[src/rtl/gpmc_pkg.sv]
// Shared definitions for the GPMC host / internal memory arbiter.
// Contents: default address and data widths, the arbiter FSM state
// encoding, and the access source encoding.
package gpmc_pkg;

  localparam int unsigned ADDR_WIDTH_DEF = 16;
  localparam int unsigned DATA_WIDTH_DEF = 16;

  typedef enum logic [2:0] {
    IDLE    = 3'd0,
    H_ISSUE = 3'd1,
    H_DONE  = 3'd2,
    I_ISSUE = 3'd3,
    I_DONE  = 3'd4
  } state_e;

  typedef enum logic {
    SRC_HOST = 1'b0,
    SRC_INT  = 1'b1
  } src_e;

endpackage

[src/rtl/gpmc_strobe_edge.sv]
// Falling-edge detector for one active-low host strobe that is already
// synchronised to clk.
// Ports:
//   clk      - clock, rising edge
//   rst_n    - synchronous active-low reset
//   strobe_n - combined active-low strobe (e.g. cs | we)
//   fall     - one-cycle pulse in the cycle the strobe is first seen low
module gpmc_strobe_edge (
  input  logic clk,
  input  logic rst_n,
  input  logic strobe_n,
  output logic fall
);

  logic prev_q, prev_d;
  // Detection is disarmed by reset until the strobe has been seen high, so
  // a strobe still held low across reset cannot produce an access.
  logic armed_q, armed_d;

  always_comb begin
    prev_d  = strobe_n;
    armed_d = armed_q | strobe_n;
  end

  assign fall = armed_q & prev_q & ~strobe_n;

  // NOTE: sequential state uses non-blocking (<=) so every flop samples the
  // pre-edge values; blocking (=) here would create order-dependent races.
  always_ff @(posedge clk) begin
    if (!rst_n) begin
      prev_q  <= 1'b1;
      armed_q <= 1'b0;
    end else begin
      prev_q  <= prev_d;
      armed_q <= armed_d;
    end
  end

endmodule

[src/rtl/gpmc_arbiter.sv]
// Arbiter sharing one synchronous memory port between an asynchronous-style
// host bus (active-low cs/we/oe, pre-synchronised) and an internal
// valid/ready requester. Host has fixed priority over internal.
// Ports:
//   clk, rst_n                     - clock, synchronous active-low reset
//   host_cs/we/oe, host_addr/wdata - host strobes and request fields
//   host_rdata                     - result of the last host read
//   int_valid/we/addr/wdata        - internal request
//   int_ready                      - internal request accepted this cycle
//   int_rvalid, int_rdata          - internal read result (1-cycle pulse)
//   mem_en/we/addr/wdata, mem_rdata - memory port, read data 1 cycle after mem_en
// Configuration: define ARB_STARVE_GUARD_EN to add a starvation counter that
// forces an internal grant after STARVE_LIMIT host grants made while the
// internal requester was waiting.
module gpmc_arbiter
  import gpmc_pkg::*;
#(
  parameter int unsigned ADDR_WIDTH   = ADDR_WIDTH_DEF,
  parameter int unsigned DATA_WIDTH   = DATA_WIDTH_DEF,
  parameter int unsigned STARVE_LIMIT = 4
) (
  input  logic                  clk,
  input  logic                  rst_n,
  input  logic                  host_cs,
  input  logic                  host_we,
  input  logic                  host_oe,
  input  logic [ADDR_WIDTH-1:0] host_addr,
  input  logic [DATA_WIDTH-1:0] host_wdata,
  output logic [DATA_WIDTH-1:0] host_rdata,
  input  logic                  int_valid,
  input  logic                  int_we,
  input  logic [ADDR_WIDTH-1:0] int_addr,
  input  logic [DATA_WIDTH-1:0] int_wdata,
  output logic                  int_ready,
  output logic                  int_rvalid,
  output logic [DATA_WIDTH-1:0] int_rdata,
  output logic                  mem_en,
  output logic                  mem_we,
  output logic [ADDR_WIDTH-1:0] mem_addr,
  output logic [DATA_WIDTH-1:0] mem_wdata,
  input  logic [DATA_WIDTH-1:0] mem_rdata
);

  if (STARVE_LIMIT < 1) begin : g_bad_limit
    $error("gpmc_arbiter: STARVE_LIMIT must be at least 1");
  end

  // ---------------------------------------------------------------- host edges
  logic host_wr_n, host_rd_n;
  logic wr_fall, rd_fall, host_fall;

  assign host_wr_n = host_cs | host_we;
  assign host_rd_n = host_cs | host_oe;
  assign host_fall = wr_fall | rd_fall;

  gpmc_strobe_edge u_wr_edge (
    .clk      (clk),
    .rst_n    (rst_n),
    .strobe_n (host_wr_n),
    .fall     (wr_fall)
  );

  gpmc_strobe_edge u_rd_edge (
    .clk      (clk),
    .rst_n    (rst_n),
    .strobe_n (host_rd_n),
    .fall     (rd_fall)
  );

  // ------------------------------------------------------------- declarations
  state_e                state_q, state_d;
  logic                  host_pend_q, host_pend_d;
  logic [ADDR_WIDTH-1:0] hl_addr_q, hl_addr_d;
  logic [DATA_WIDTH-1:0] hl_wdata_q, hl_wdata_d;
  logic                  hl_we_q, hl_we_d;
  logic                  acc_we_q, acc_we_d;      // type of the access in flight
  logic [DATA_WIDTH-1:0] host_rdata_q, host_rdata_d;
  logic [DATA_WIDTH-1:0] int_rdata_q, int_rdata_d;
  logic                  int_rvalid_q, int_rvalid_d;
  logic                  force_int;
  src_e                  issue_src;

  // ------------------------------------------------------- starvation guard
`ifdef ARB_STARVE_GUARD_EN
  localparam int unsigned CNT_W = $clog2(STARVE_LIMIT + 1);
  localparam logic [CNT_W-1:0] LIMIT_C = CNT_W'(STARVE_LIMIT);

  logic [CNT_W-1:0] starve_cnt_q, starve_cnt_d;

  // Saturates at the limit; only the IDLE grant decision moves it.
  always_comb begin
    starve_cnt_d = starve_cnt_q;
    if (state_q == IDLE && state_d == I_ISSUE) begin
      starve_cnt_d = '0;
    end else if (state_q == IDLE && state_d == H_ISSUE && int_valid &&
                 starve_cnt_q != LIMIT_C) begin
      starve_cnt_d = starve_cnt_q + CNT_W'(1);
    end
  end

  always_ff @(posedge clk) begin
    if (!rst_n) starve_cnt_q <= '0;
    else        starve_cnt_q <= starve_cnt_d;
  end

  assign force_int = int_valid && (starve_cnt_q == LIMIT_C);
`else
  assign force_int = 1'b0;
`endif

  // ------------------------------------------------------- FSM: state register
  always_ff @(posedge clk) begin
    if (!rst_n) state_q <= IDLE;
    else        state_q <= state_d;
  end

  // ----------------------------------------------------- FSM: next-state logic
  // An internal request is held off in a cycle where a host edge is being
  // detected, so a host edge coincident with int_valid wins even though its
  // pending flag only appears one cycle later.
  always_comb begin
    // NOTE: every combinational output gets a default first so no path
    // leaves it unassigned, which would otherwise infer a latch.
    state_d = state_q;
    unique case (state_q)
      IDLE: begin
        if (force_int)                   state_d = I_ISSUE;
        else if (host_pend_q)            state_d = H_ISSUE;
        else if (int_valid && !host_fall) state_d = I_ISSUE;
      end
      H_ISSUE: state_d = H_DONE;
      I_ISSUE: state_d = I_DONE;
      H_DONE,
      I_DONE:  state_d = IDLE;
      default: state_d = IDLE;
    endcase
  end

  // --------------------------------------------------------- FSM: outputs
  always_comb begin
    mem_en    = 1'b0;
    mem_we    = 1'b0;
    mem_addr  = '0;
    mem_wdata = '0;
    int_ready = 1'b0;
    issue_src = SRC_HOST;
    unique case (state_q)
      H_ISSUE: begin
        mem_en    = 1'b1;
        issue_src = SRC_HOST;
      end
      I_ISSUE: begin
        mem_en    = 1'b1;
        int_ready = 1'b1;
        issue_src = SRC_INT;
      end
      default: ;
    endcase
    if (mem_en) begin
      unique case (issue_src)
        SRC_HOST: begin
          mem_we    = hl_we_q;
          mem_addr  = hl_addr_q;
          mem_wdata = hl_wdata_q;
        end
        SRC_INT: begin
          mem_we    = int_we;
          mem_addr  = int_addr;
          mem_wdata = int_wdata;
        end
        default: ;
      endcase
    end
  end

  // ------------------------------------------------ host latch and read data
  // A new host edge always reloads the latch (dropping any older request) and
  // takes precedence over the clear in H_ISSUE; the issue cycle itself still
  // drives the previously latched values.
  always_comb begin
    host_pend_d  = host_pend_q;
    hl_addr_d    = hl_addr_q;
    hl_wdata_d   = hl_wdata_q;
    hl_we_d      = hl_we_q;
    acc_we_d     = acc_we_q;
    host_rdata_d = host_rdata_q;
    int_rdata_d  = int_rdata_q;
    int_rvalid_d = 1'b0;

    if (host_fall) begin
      host_pend_d = 1'b1;
      hl_addr_d   = host_addr;
      hl_wdata_d  = host_wdata;
      hl_we_d     = wr_fall;
    end else if (state_q == H_ISSUE) begin
      host_pend_d = 1'b0;
    end

    if (mem_en) acc_we_d = mem_we;

    // mem_rdata is valid during the done cycle; results register at its end.
    if (state_q == H_DONE && !acc_we_q) host_rdata_d = mem_rdata;
    if (state_q == I_DONE && !acc_we_q) begin
      int_rdata_d  = mem_rdata;
      int_rvalid_d = 1'b1;
    end
  end

  always_ff @(posedge clk) begin
    if (!rst_n) begin
      host_pend_q  <= 1'b0;
      hl_addr_q    <= '0;
      hl_wdata_q   <= '0;
      hl_we_q      <= 1'b0;
      acc_we_q     <= 1'b0;
      host_rdata_q <= '0;
      int_rdata_q  <= '0;
      int_rvalid_q <= 1'b0;
    end else begin
      host_pend_q  <= host_pend_d;
      hl_addr_q    <= hl_addr_d;
      hl_wdata_q   <= hl_wdata_d;
      hl_we_q      <= hl_we_d;
      acc_we_q     <= acc_we_d;
      host_rdata_q <= host_rdata_d;
      int_rdata_q  <= int_rdata_d;
      int_rvalid_q <= int_rvalid_d;
    end
  end

  assign host_rdata = host_rdata_q;
  assign int_rdata  = int_rdata_q;
  assign int_rvalid = int_rvalid_q;

endmodule

[config.mk]
export PLATFORM = asap7
export DESIGN_NAME = gpmc_arbiter
export DESIGN_NICKNAME = d
export VERILOG_FILES = /design/src/rtl/gpmc_pkg.sv /design/src/rtl/gpmc_strobe_edge.sv /design/src/rtl/gpmc_arbiter.sv
export SDC_FILE = /design/constraint.sdc
export NUM_CORES = 1
export LEC_CHECK = 0
export ABC_CLOCK_PERIOD_IN_PS = 420
export BUFFER_PORTS_ARGS = -buffer_cell BUFx2_ASAP7_75t_R
export CAP_MARGIN = 20
export CORE_MARGIN = 1.5
export CORE_UTILIZATION = 54
export CORNER = BC
export DETAILED_ROUTE_END_ITERATION = 10
export PLACE_DENSITY = 0.9
export SLEW_MARGIN = 20
export SYNTH_ARGS = -nofsm -noshare
export SYNTH_HDL_FRONTEND = slang
export SYNTH_HIERARCHICAL = 1
export SYNTH_MINIMUM_KEEP_SIZE = 0
export SYNTH_SLANG_ARGS = --single-unit
[constraint.sdc]
# times in ps, capacitances in fF
create_clock -name clk -period 420 [get_ports clk]
set_input_delay 42 -clock clk [delete_from_list [all_inputs] [get_ports clk]]
set_output_delay 42 -clock clk [all_outputs]
set_load 0.5 [all_outputs]
==> results.md, run 1 <==
- Total via count after detailed routing: 3,933
- Number of cells on the worst hold path: 2
- Count of hold-fix buffers inserted at cts: 0
- Final period utilization: 0.7370
- Maximum number of pins on one net before global-route repair: 75
- Per-cell routed wire length: 1.829 um
- Worst Min Path Start: host_wdata[5]
- Clock slew at the register clock pins of the worst setup and hold paths: 30 ps
- Fraction of synthesized cell area taken by the top area cell type: 0.4238
- Post-route cell area: 64.37 um2
- Wire length of the first global-routing pass: 1777 um
- TritonCTS sink count: 75
- Total Power Consumption: 618.9 uW
- Die area: 163.2 um2
- Final max-slew violation count: 0
- Overflow left after global routing: 0
- Layout Nets: 631
- Post-synthesis instance area: 51.60 um2
- Routed Antenna Nets: 0
- Cell row count: 35
- Synthesized netlist net count: 493
- Syn Area/Cell: 0.1271 um2
- Max Cap Viol: 0
- Placeable Area: 91.85 um2
- Source of the critical timing path: state_q[1]
- Global routing usage summed across all routing layers: 0.08354
- Post-CTS Setup Repair Bufs: 0
- Min Clock Period, post-route: 309.5 ps
- Final Setup Violations: 0
- Distinct cell type count of the synthesized netlist: 20
- Post-synthesis instance total: 406
- CP Data Required Time: 378 ps
- Largest area contributor in the synthesized netlist: DFFHQNx1_ASAP7_75t_R
- Starting density of the core: 0.5618
- Final routed DRC violation total: 0
- Number of global-route vias before repair: 3,713
- Area growth syn-to-layout: 24.75%
- Clock network latency to the later pin of the worst-skew pair: 46 ps
- Antenna Diode Count: 0
- Placed wire-length estimate: 884.8 um
- Highest achievable clock rate: 3231 MHz
- Wire length the detailed router placed on M2: 408 um
- Final routed wirelength across all metal layers: 1132 um
- Number of warning messages in the yosys log: 34
- Final hold violations: 0
- Worst VDD drop: 2.476 mV
- M4 wire length: 109 um
- Max FO, Critical Path: 32
- Area post-placement: 62.80 um2
- H-tree Lvls: 3
- Crit Path Category: register to output port
- Share of the core filled with cells in the final layout: 0.7008
- Logic depth of the worst register-to-register path: 4
- Reg-to-reg critical path startpoint: state_q[1]
- Number of fill cells: 497
- Unrepaired setup endpoints after global routing: no
- Worst Setup Start Kind: register
- Outcome: finished, final reports clean
- Power density normalized to cell area: 9615 mW/mm2
- 1st-pass router iterations: 3
- Number of cells upsized or downsized after cts: 0
- TritonCTS clock tree: built
- Tightest Pin Transition: 203.3 ps
- Lkg Pwr: 0.04053 uW
- Number of buffers inserted by port buffering: 154
- Worst min-delay path class: input pin to register
- Chip height: 12.78 um
- Clock Path Buffers: 2
- Clock root buffer master: BUFx2_ASAP7_75t_R
- Critical path endpoint category: output port
- Routed wire length on M3: 494 um
- Sequential fraction of the synthesis area: 0.4238
- Top-level I/O count: 155
- Share of final-layout standard cells stronger than drive strength 1: 0.5282
- Count of routing violations after the opening detailed-route iteration: 71
- Floorplan die width: 12.78 um
- Sum Neg Setup Slack: 0 ps
- Via/cell ratio: 6.354
- Layout Skew: 3.966 ps
- Worst slew margin relative to its limit: 0.3647
- Synthesized flop and latch total: 75
- Inserted Clock Buffers: 9
- Cell types with the largest area share after synthesis: DFFHQNx1_ASAP7_75t_R (42%), NAND2x1_ASAP7_75t_R (17%), OA211x2_ASAP7_75t_R (14%)
- Arrival time worst endpoint: 268 ps
- Routability cong.: 0.5181
## critical path: stages (launching register included)
cell and delay (ps):
DFFHQNx1_ASAP7_75t_R 52, INVx2_ASAP7_75t_R 46, BUFx3_ASAP7_75t_R 49, NAND2x1_ASAP7_75t_R 20, OAI21x1_ASAP7_75t_R 10, AND2x2_ASAP7_75t_R 18, BUFx2_ASAP7_75t_R 14
## kinds of logic (layout without fill, tap and decap cells)
family,after synthesis,in the layout,synth area share
flops,75,75,0.4238
simple gates,149,149,0.2540
compound gates,106,106,0.2357
buf+inv,76,219,0.08647
## Yosys cell counts, drive strengths merged
cell type,number
AND3,4
BUF,30
NOR2,2
OAI21,32
OA21,8
INV,46
OR4,2
DFFHQN,75
OA211,63
AND5,1
AND2,37
NAND2,98
OR3,2
AO21,3
OR2,3
## path summary, 6_finish.rpt
path / to / slack (ps)
min reg2reg: int_rvalid / 40
max reg2reg: int_rdata[3] / 178
min: hl_wdata_q[5] / 12
max: mem_addr[5] / 110
## layer usage
| metal | vias to the layer above | part of all wire | track usage |
|---|---|---|---|
| M1 | 1603 | - | - |
| M2 | 1959 | 0.36 | 0.1734 |
| M3 | 253 | 0.44 | 0.1551 |
| M4 | 118 | 0.096 | 0.02999 |
| M5 | 0 | 0.11 | 0.05420 |
| M6 | 0 | 0 | 0 |
| M7 | - | 0 | 0 |
## cell usage in the layout (no fill, tap or decap), types with 2 or more instances in the layout
cell | synthesis | routed
AND2x2_ASAP7_75t_R | 37 | 37
AND3x1_ASAP7_75t_R | 4 | 4
AO21x1_ASAP7_75t_R | 3 | 3
BUFx12_ASAP7_75t_R | 0 | 2
BUFx2_ASAP7_75t_R | 24 | 164
BUFx3_ASAP7_75t_R | 3 | 3
DFFHQNx1_ASAP7_75t_R | 75 | 75
INVx1_ASAP7_75t_R | 42 | 42
INVx2_ASAP7_75t_R | 4 | 4
INVx5_ASAP7_75t_R | 0 | 3
NAND2x1_ASAP7_75t_R | 98 | 98
OA211x2_ASAP7_75t_R | 63 | 63
OA21x2_ASAP7_75t_R | 8 | 8
OAI21x1_ASAP7_75t_R | 32 | 32
OR2x2_ASAP7_75t_R | 3 | 3
OR3x1_ASAP7_75t_R | 2 | 2
## report_power, final
part | internal [uW] | switching, uW
clock | 71.4 | 101
combinational | 72.7 | 63.0
sequential | 295 | 15.5
total | 439 | 179
## metrics by stage
stage               worst slack (ps)  instances  hold slack [ps]
global route                   98.83        619            8.514
global placement               174.0        603            39.63
floorplan                      223.6        406            36.84
detailed placement             170.4        603            39.06
CTS                            116.4        619            11.64
finish                         110.5        619            12.35
## cell type report
class / instances / area (um2) / share of cell area
sequential: 75 / 21.87 / 0.3398
timing repair buffer: 157 / 11.49 / 0.1785
inverter: 46 / 2.070 / 0.03216
clock buffer: 12 / 1.196 / 0.01857
tap: 70 / 2.041 / 0.03171
multi-input combinational: 255 / 25.33 / 0.3934
clock inverter: 4 / 0.3791 / 0.005889
## flip-flops by register name (all words and copies together) (netlist names)
| signal | cells |
|---|---|
| acc_we_q | 1 |
| u_wr_edge/armed_q | 1 |
| hl_we_q | 1 |
| u_wr_edge/prev_q | 1 |
| u_rd_edge/prev_q | 1 |
| u_rd_edge/armed_q | 1 |
| host_pend_q | 1 |
| state_q | 3 |
| hl_addr_q | 16 |
| host_rdata | 16 |
| int_rvalid | 1 |
| hl_wdata_q | 16 |
| int_rdata | 16 |
Power figures use the tool's default switching activity.
==> run 2: changes to the inputs <==
Settings changed: ABC_CLOCK_PERIOD_IN_PS 420 to 252, CORE_UTILIZATION 54 to 46, PLACE_DENSITY 0.9 to 0.82.
Clock period 420 ps to 252 ps, I/O delays scaled along.
==> run 2 against run 1 <==
  * Power increased by 69%
  * Sequential share of layout area decreased by 2.1 points
  * Wire length increased by 6.0%
  * Utilization decreased by 6.6 points
  * First-iteration DRC count increased by 31%
  * Sequential cell count unchanged
  * Critical endpoint is now mem_addr[4]
  * Clock power increased by 66%
  * Worst setup slack got worse by 100 ps
==> results.md, run 2 (synthesis results as in run 1) <==
- Outcome: finished, final reports clean
- Crit Path Category: register to output port
- Area post-placement: 63.50 um2
- TritonCTS clock tree: built
- Number of fill cells: 539
- Overflow left after global routing: 0
- Top-level I/O count: 155
- Total Power Consumption: 1048 uW
- Critical path endpoint category: output port
- Most common cell after layout, fill and taps aside: BUFx2_ASAP7_75t_R
- CP Data Required Time: 227 ps
- Worst VDD drop: 4.746 mV
- Net Sw Frac: 0.2832
- Net switching component of the power: 296.9 uW
- Wire length of the first global-routing pass: 1911 um
- Highest achievable clock rate: 4115 MHz
- TritonCTS sink count: 75
- Final routed wirelength across all metal layers: 1200 um
- Worst min-delay path class: input pin to register
- Final Setup Violations: 0
- Share of final-layout standard cells stronger than drive strength 1: 0.5700
- Unrepaired setup endpoints after global routing: no
- Worst slew margin relative to its limit: 0.4516
- Clock Path Buffers: 2
- Max FO, Critical Path: 26
- Die area: 184.7 um2
- Final max-slew violation count: 0
- Combinational share of power: 0.233
- Chip height: 13.59 um
- Post-route cell area: 68.56 um2
- Maximum number of pins on one net before global-route repair: 75
- Share of the core filled with cells in the final layout: 0.6345
- Final routed DRC violation total: 0
- Count of routing violations after the opening detailed-route iteration: 93
- Per-cell routed wire length: 1.775 um
- Lkg Pwr: 0.04330 uW
- Relative contribution of sequential cells to total power: 0.494
- Inserted Clock Buffers: 9
- Min Clock Period, post-route: 243.0 ps
- Sum Neg Setup Slack: 0 ps
- Worst Setup Start Kind: register
- Total via count after detailed routing: 4,180
- Antenna Diode Count: 0
- Most frequent cells in the layout: BUFx2_ASAP7_75t_R (211), NAND2x1_ASAP7_75t_R (98), DFFHQNx1_ASAP7_75t_R (75)
- Final hold violations: 0
- Layout Nets: 683
- H-tree Lvls: 3
- Clock network latency to the later pin of the worst-skew pair: 46 ps
- Clock slew at the register clock pins of the worst setup and hold paths: 25 ps
- Number of buffers inserted by port buffering: 154
- WHS: 3.153 ps
- Power density normalized to cell area: 15,290 mW/mm2
- Arrival time worst endpoint: 218 ps
- Cell row count: 38
- Post-CTS Setup Repair Bufs: 0
- Layout Skew: 4.715 ps
- Max Cap Viol: 0
- Starting density of the core: 0.4776
- Internal power summed over all cells: 751.5 uW
- Tightest Pin Transition: 175.5 ps
- Placed wire-length estimate: 901.9 um
- Area growth syn-to-layout: 32.86%
- Placeable Area: 108.0 um2
- Via/cell ratio: 6.183
- Storage cell area: 21.87 um2
- Number of global-route vias before repair: 4,075
- Floorplan die width: 13.59 um
- Global routing usage summed across all routing layers: 0.07869
- Routability cong.: 0.5575
- Routed Antenna Nets: 0
- Area of the multi-input gates: 25.33 um2
- Clk network pwr share: 0.273
- 1st-pass router iterations: 3
- Final period utilization: 0.9642
- Clock root buffer master: BUFx2_ASAP7_75t_R
==> run 2: cell types whose count changed in the layout (fill, tap and decap cells not counted) <==
cell                change
INVx1_ASAP7_75t_R       -1
BUFx3_ASAP7_75t_R       +1
INVx5_ASAP7_75t_R       -3
BUFx6f_ASAP7_75t_R      +3
INVx6_ASAP7_75t_R       +1
BUFx2_ASAP7_75t_R      +47
BUFx4f_ASAP7_75t_R      +2
INVx2_ASAP7_75t_R       +1
==> run 2: routing by layer <==
layer  up-vias  GRT usage  wire (um)
M1        1706          -          -
M2        2112     0.1695        449
M3         269     0.1441        518
M4          93    0.03895        140
M5           0    0.03554         91
M6           0          0          0
M7           -          0          0
==> run 2: area by class of cell <==
class / instances / share of cell area
Clock inverter: 2 / 0.002765
Multi-Input combinational cell: 255 / 0.3694
Clock buffer: 13 / 0.01978
Inverter: 46 / 0.03041
Tap cell: 76 / 0.03233
Sequential cell: 75 / 0.3190
Timing Repair Buffer: 209 / 0.2263
==> run 2: worst paths after layout <==
kind / startpoint / end / slack [ps] / depth (start not counted)
worst min-delay path: host_wdata[7] / hl_wdata_q[7] / 3 / 3
worst max-delay path: state_q[1] / mem_addr[4] / 9 / 6
worst min register to register: acc_we_q / int_rvalid / 39 / 1
worst max register to register: state_q[1] / int_rdata[6] / 56 / 4
==> run 2: power groups by stage <==
stage | registers, uW | clock network, uW | logic [uW]
after global placement | 536 | 0 | 224
final | 518 | 286 | 245
after detailed placement | 536 | 0 | 228
after CTS | 518 | 289 | 245
after global routing | 520 | 301 | 258
after floorplan | 533 | 0 | 163
==> run 2: worst max-delay path, cell delays in order (launching register included) <==
cell and delay [ps]:
DFFHQNx1_ASAP7_75t_R 51, INVx2_ASAP7_75t_R 12, BUFx3_ASAP7_75t_R 33, NAND2x1_ASAP7_75t_R 26, OAI21x1_ASAP7_75t_R 11, AND2x2_ASAP7_75t_R 17, BUFx2_ASAP7_75t_R 13
==> run 2: stage by stage <==
step           setup WS, ps  instances
6_report              9.015        676
5_1_grt              0.1557        676
4_1_cts               5.387        675
3_5_place_dp          50.33        613
3_3_place_gp          53.26        613
2_1_floorplan         72.39        406
==> run 2: what timing repair did <==
item | in CTS | in global routing
endpoints found under the setup margin | 0 | 22
resized for setup | 0 | 1
endpoints found under the hold margin | 63 | 1
hold buffers | 47 | 1
==> run 3: changes to the inputs <==
Settings changed: PLACE_DENSITY 0.82 to 0.81, SYNTH_HIERARCHICAL 1 to default, SYNTH_MINIMUM_KEEP_SIZE 0 to default.
==> run 3 against run 2 <==
  * Power increased by 7.0%
  * Sequential power decreased by 0.8%
  * Final cell count increased by 0.15%
  * Combinational power increased by 4%
  * Clock-buffer cell count increased by 1
  * Fmax increased by 7.4%
  * Critical path depth decreased by 1
  * Sequential share of layout area increased by 0.63 points
  * Critical path type unchanged
  * Critical endpoint is now mem_wdata[8]
  * Largest cell class unchanged
  * Largest power group unchanged
  * Highest routed layer unchanged
==> results.md, run 3 <==
- Outcome: finished, final reports clean
- Layout Skew: 3.052 ps
- Unrepaired setup endpoints after global routing: no
- Routed Antenna Nets: 0
- Sum Neg Setup Slack: 0 ps
- Crit path buf inv count: 2
- Max Cap Viol: 0
- Arrival time worst endpoint: 201 ps
- Final Setup Violations: 0
- Post-synthesis instance total: 435
- Per-cell routed wire length: 1.820 um
- Chip height: 13.67 um
- Overflow left after global routing: 0
- TritonCTS sink count: 75
- Final max-slew violation count: 0
- CP max stage cell: DFFHQNx1_ASAP7_75t_R
- Syn Area/Cell: 0.1205 um2
- Post-route cell area: 67.23 um2
- CP Data Required Time: 227 ps
- 1st-pass router iterations: 4
- Final hold violations: 0
- Worst Setup Start Kind: register
- CP most frequent cell: AND2x2_ASAP7_75t_R
- Routability cong.: 0.5443
- Share of final-layout standard cells stronger than drive strength 1: 0.5643
- Largest area contributor in the synthesized netlist: DFFHQNx1_ASAP7_75t_R
- Critical path endpoint category: output port
- Cell-by-cell trace of the critical path: BUFx3, AND2x2, AO21x1, AND2x2, BUFx2
- Number of buffers inserted by port buffering: 154
- Parity-gate share of the synthesized area counting xor and xnor cells: 0
- Share of the core filled with cells in the final layout: 0.6002
- Worst VDD drop: 6.402 mV
- Crit Path Category: register to output port
- Share of synthesized cell area in and, or, nand and nor gates: 0.1972
- Inserted Clock Buffers: 9
- Total Power Consumption: 1121 uW
- Maximum single-stage delay on the critical path: 46 ps
- Number of cells upsized or downsized after cts: 0
- Tightest Pin Transition: 173.2 ps
- Cell row count: 39
- Flip-flop cell with the highest count after synthesis: DFFHQNx1_ASAP7_75t_R
- Most frequent cells in the layout: BUFx2_ASAP7_75t_R (176), DFFHQNx1_ASAP7_75t_R (75), INVx1_ASAP7_75t_R (71)
- Lkg Pwr: 0.04394 uW
- Distinct cell type count of the synthesized netlist: 21
- Count of routing violations after the opening detailed-route iteration: 85
- Placed wire-length estimate: 919 um
- Maximum number of pins on one net before global-route repair: 74
- Power density normalized to cell area: 16,680 mW/mm2
- Worst min-delay path class: input pin to register
- Synthesized flop and latch total: 75
- Area growth syn-to-layout: 28.26%
- Top-level I/O count: 155
- Layout Nets: 681
- Fraction of synthesized cell area taken by the top area cell type: 0.4172
- Cell types with the largest area share after synthesis: DFFHQNx1_ASAP7_75t_R (42%), OA211x2_ASAP7_75t_R (14%), AND2x2_ASAP7_75t_R (11%)
- Synth async-reset ratio: 0
- Area post-placement: 63.66 um2
- Worst slew margin relative to its limit: 0.4587
- Number of global-route vias before repair: 4,031
- Antenna Diode Count: 0
- Clock Path Buffers: 2
- Die area: 187.0 um2
- Starting density of the core: 0.4679
- Global routing usage summed across all routing layers: 0.07885
- Clock network latency to the later pin of the worst-skew pair: 46 ps
- Floorplan die width: 13.67 um
- Wire length of the first global-routing pass: 1898 um
- H-tree Lvls: 3
- CP top delay family: buffers and inverters
- Min Clock Period, post-route: 226.2 ps
- Sequential fraction of the synthesis area: 0.4172
- Number of warning messages in the yosys log: 1
- Post-synthesis instance area: 52.42 um2
- Placeable Area: 112.0 um2
- Highest achievable clock rate: 4420 MHz
- Max FO, Critical Path: 37
- Final period utilization: 0.8978
- Final routed DRC violation total: 0
- Total via count after detailed routing: 4,199
- Final routed wirelength across all metal layers: 1232 um
- Largest family of logic cells by synthesized area: compound AO/OA/AOI/OAI gates
- Area fraction in compound gates after synthesis: 0.2679
- Clock root buffer master: BUFx4_ASAP7_75t_R
- Most common cell after layout, fill and taps aside: BUFx2_ASAP7_75t_R
- Number of fill cells: 602
- Clock slew at the register clock pins of the worst setup and hold paths: 18 ps
- Fraction of the mapped netlist area in adder cells: 0
- Synthesized netlist net count: 522
- TritonCTS clock tree: built
- Most numerous cell in the Yosys netlist: DFFHQNx1_ASAP7_75t_R
- Via/cell ratio: 6.202
- Most numerous cell types in the synthesized netlist: DFFHQNx1_ASAP7_75t_R (75), INVx1_ASAP7_75t_R (71), AND2x2_ASAP7_75t_R (68)
run 3: cell types whose count changed after synthesis, sizes merged, moves of 2 or more:
cell   delta
AO21     +62
OAI21    -32
NOR2      +2
NAND2    -63
OR2       -3
AOI21     +4
INV      +27
OA21      -5
AND3      -2
OR4       +2
BUF       +4
AND2     +32
OR3       -2
run 3: path summary, 6_finish.rpt:
path	startpoint	to	slack, ps	cells past startpoint
worst min register to register	u_rd_edge.armed_q	u_rd_edge.armed_q	36	1
worst max-delay path	state_q[1]	mem_wdata[8]	26	5
worst min-delay path	host_cs	u_wr_edge.prev_q	8	4
worst max register to register	state_q[0]	host_rdata[14]	73	5
run 3: per-stage QoR:
stage          hold WS [ps]  instances  setup WS [ps]
3_5_place_dp          36.31        640          69.76
3_3_place_gp          35.44        640          73.31
6_report              7.570        677          25.75
4_1_cts              0.9948        676          25.43
5_1_grt               6.698        677          17.91
2_1_floorplan         29.28        435          90.48
run 3: power breakdown:
| part | internal [uW] | total [uW] | switching [uW] | leakage (uW) |
|---|---|---|---|---|
| Combinational | 146 | 255 | 110 | 0.0301 |
| Sequential | 497 | 514 | 17.6 | 0.0122 |
| Clock | 193 | 352 | 159 | 0.00169 |
| Total | 835 | 1120 | 286 | 0.0439 |
run 3: logic make-up (layout without fill, tap and decap cells):
family | Yosys count | in the layout
flops | 75 | 75
buf+inv | 107 | 271
compound gates | 137 | 137
simple gates | 116 | 116
run 3: area by class of cell:
type,count,area (um2),area share
repair buffers,182,13.43,0.1997
multi-input cells,253,24.38,0.3626
clock buffers,14,1.895,0.02819
inverters,73,3.237,0.04815
flip-flops and latches,75,21.87,0.3253
clock inverters,2,0.1458,0.002169
well taps,78,2.274,0.03383
run 3: worst min-delay path: stages:
cell and delay, ps:
BUFx2_ASAP7_75t_R 14, NOR2x1_ASAP7_75t_R 8, BUFx2_ASAP7_75t_R 14, NAND2x1_ASAP7_75t_R 6
run 3: what timing repair did:
| item | in CTS | in global routing |
|---|---|---|
| setup buffers | 0 | 0 |
| hold buffers | 20 | 1 |
| endpoints found under the hold margin | 36 | 1 |
run 3: routing by layer:
| metal | track usage | wire length [um] |
|---|---|---|
| M4 | 0.03665 | 139 |
| M5 | 0.03259 | 91 |
| M2 | 0.1657 | 449 |
| M3 | 0.1526 | 552 |
| M7 | 0 | 0 |
| M6 | 0 | 0 |
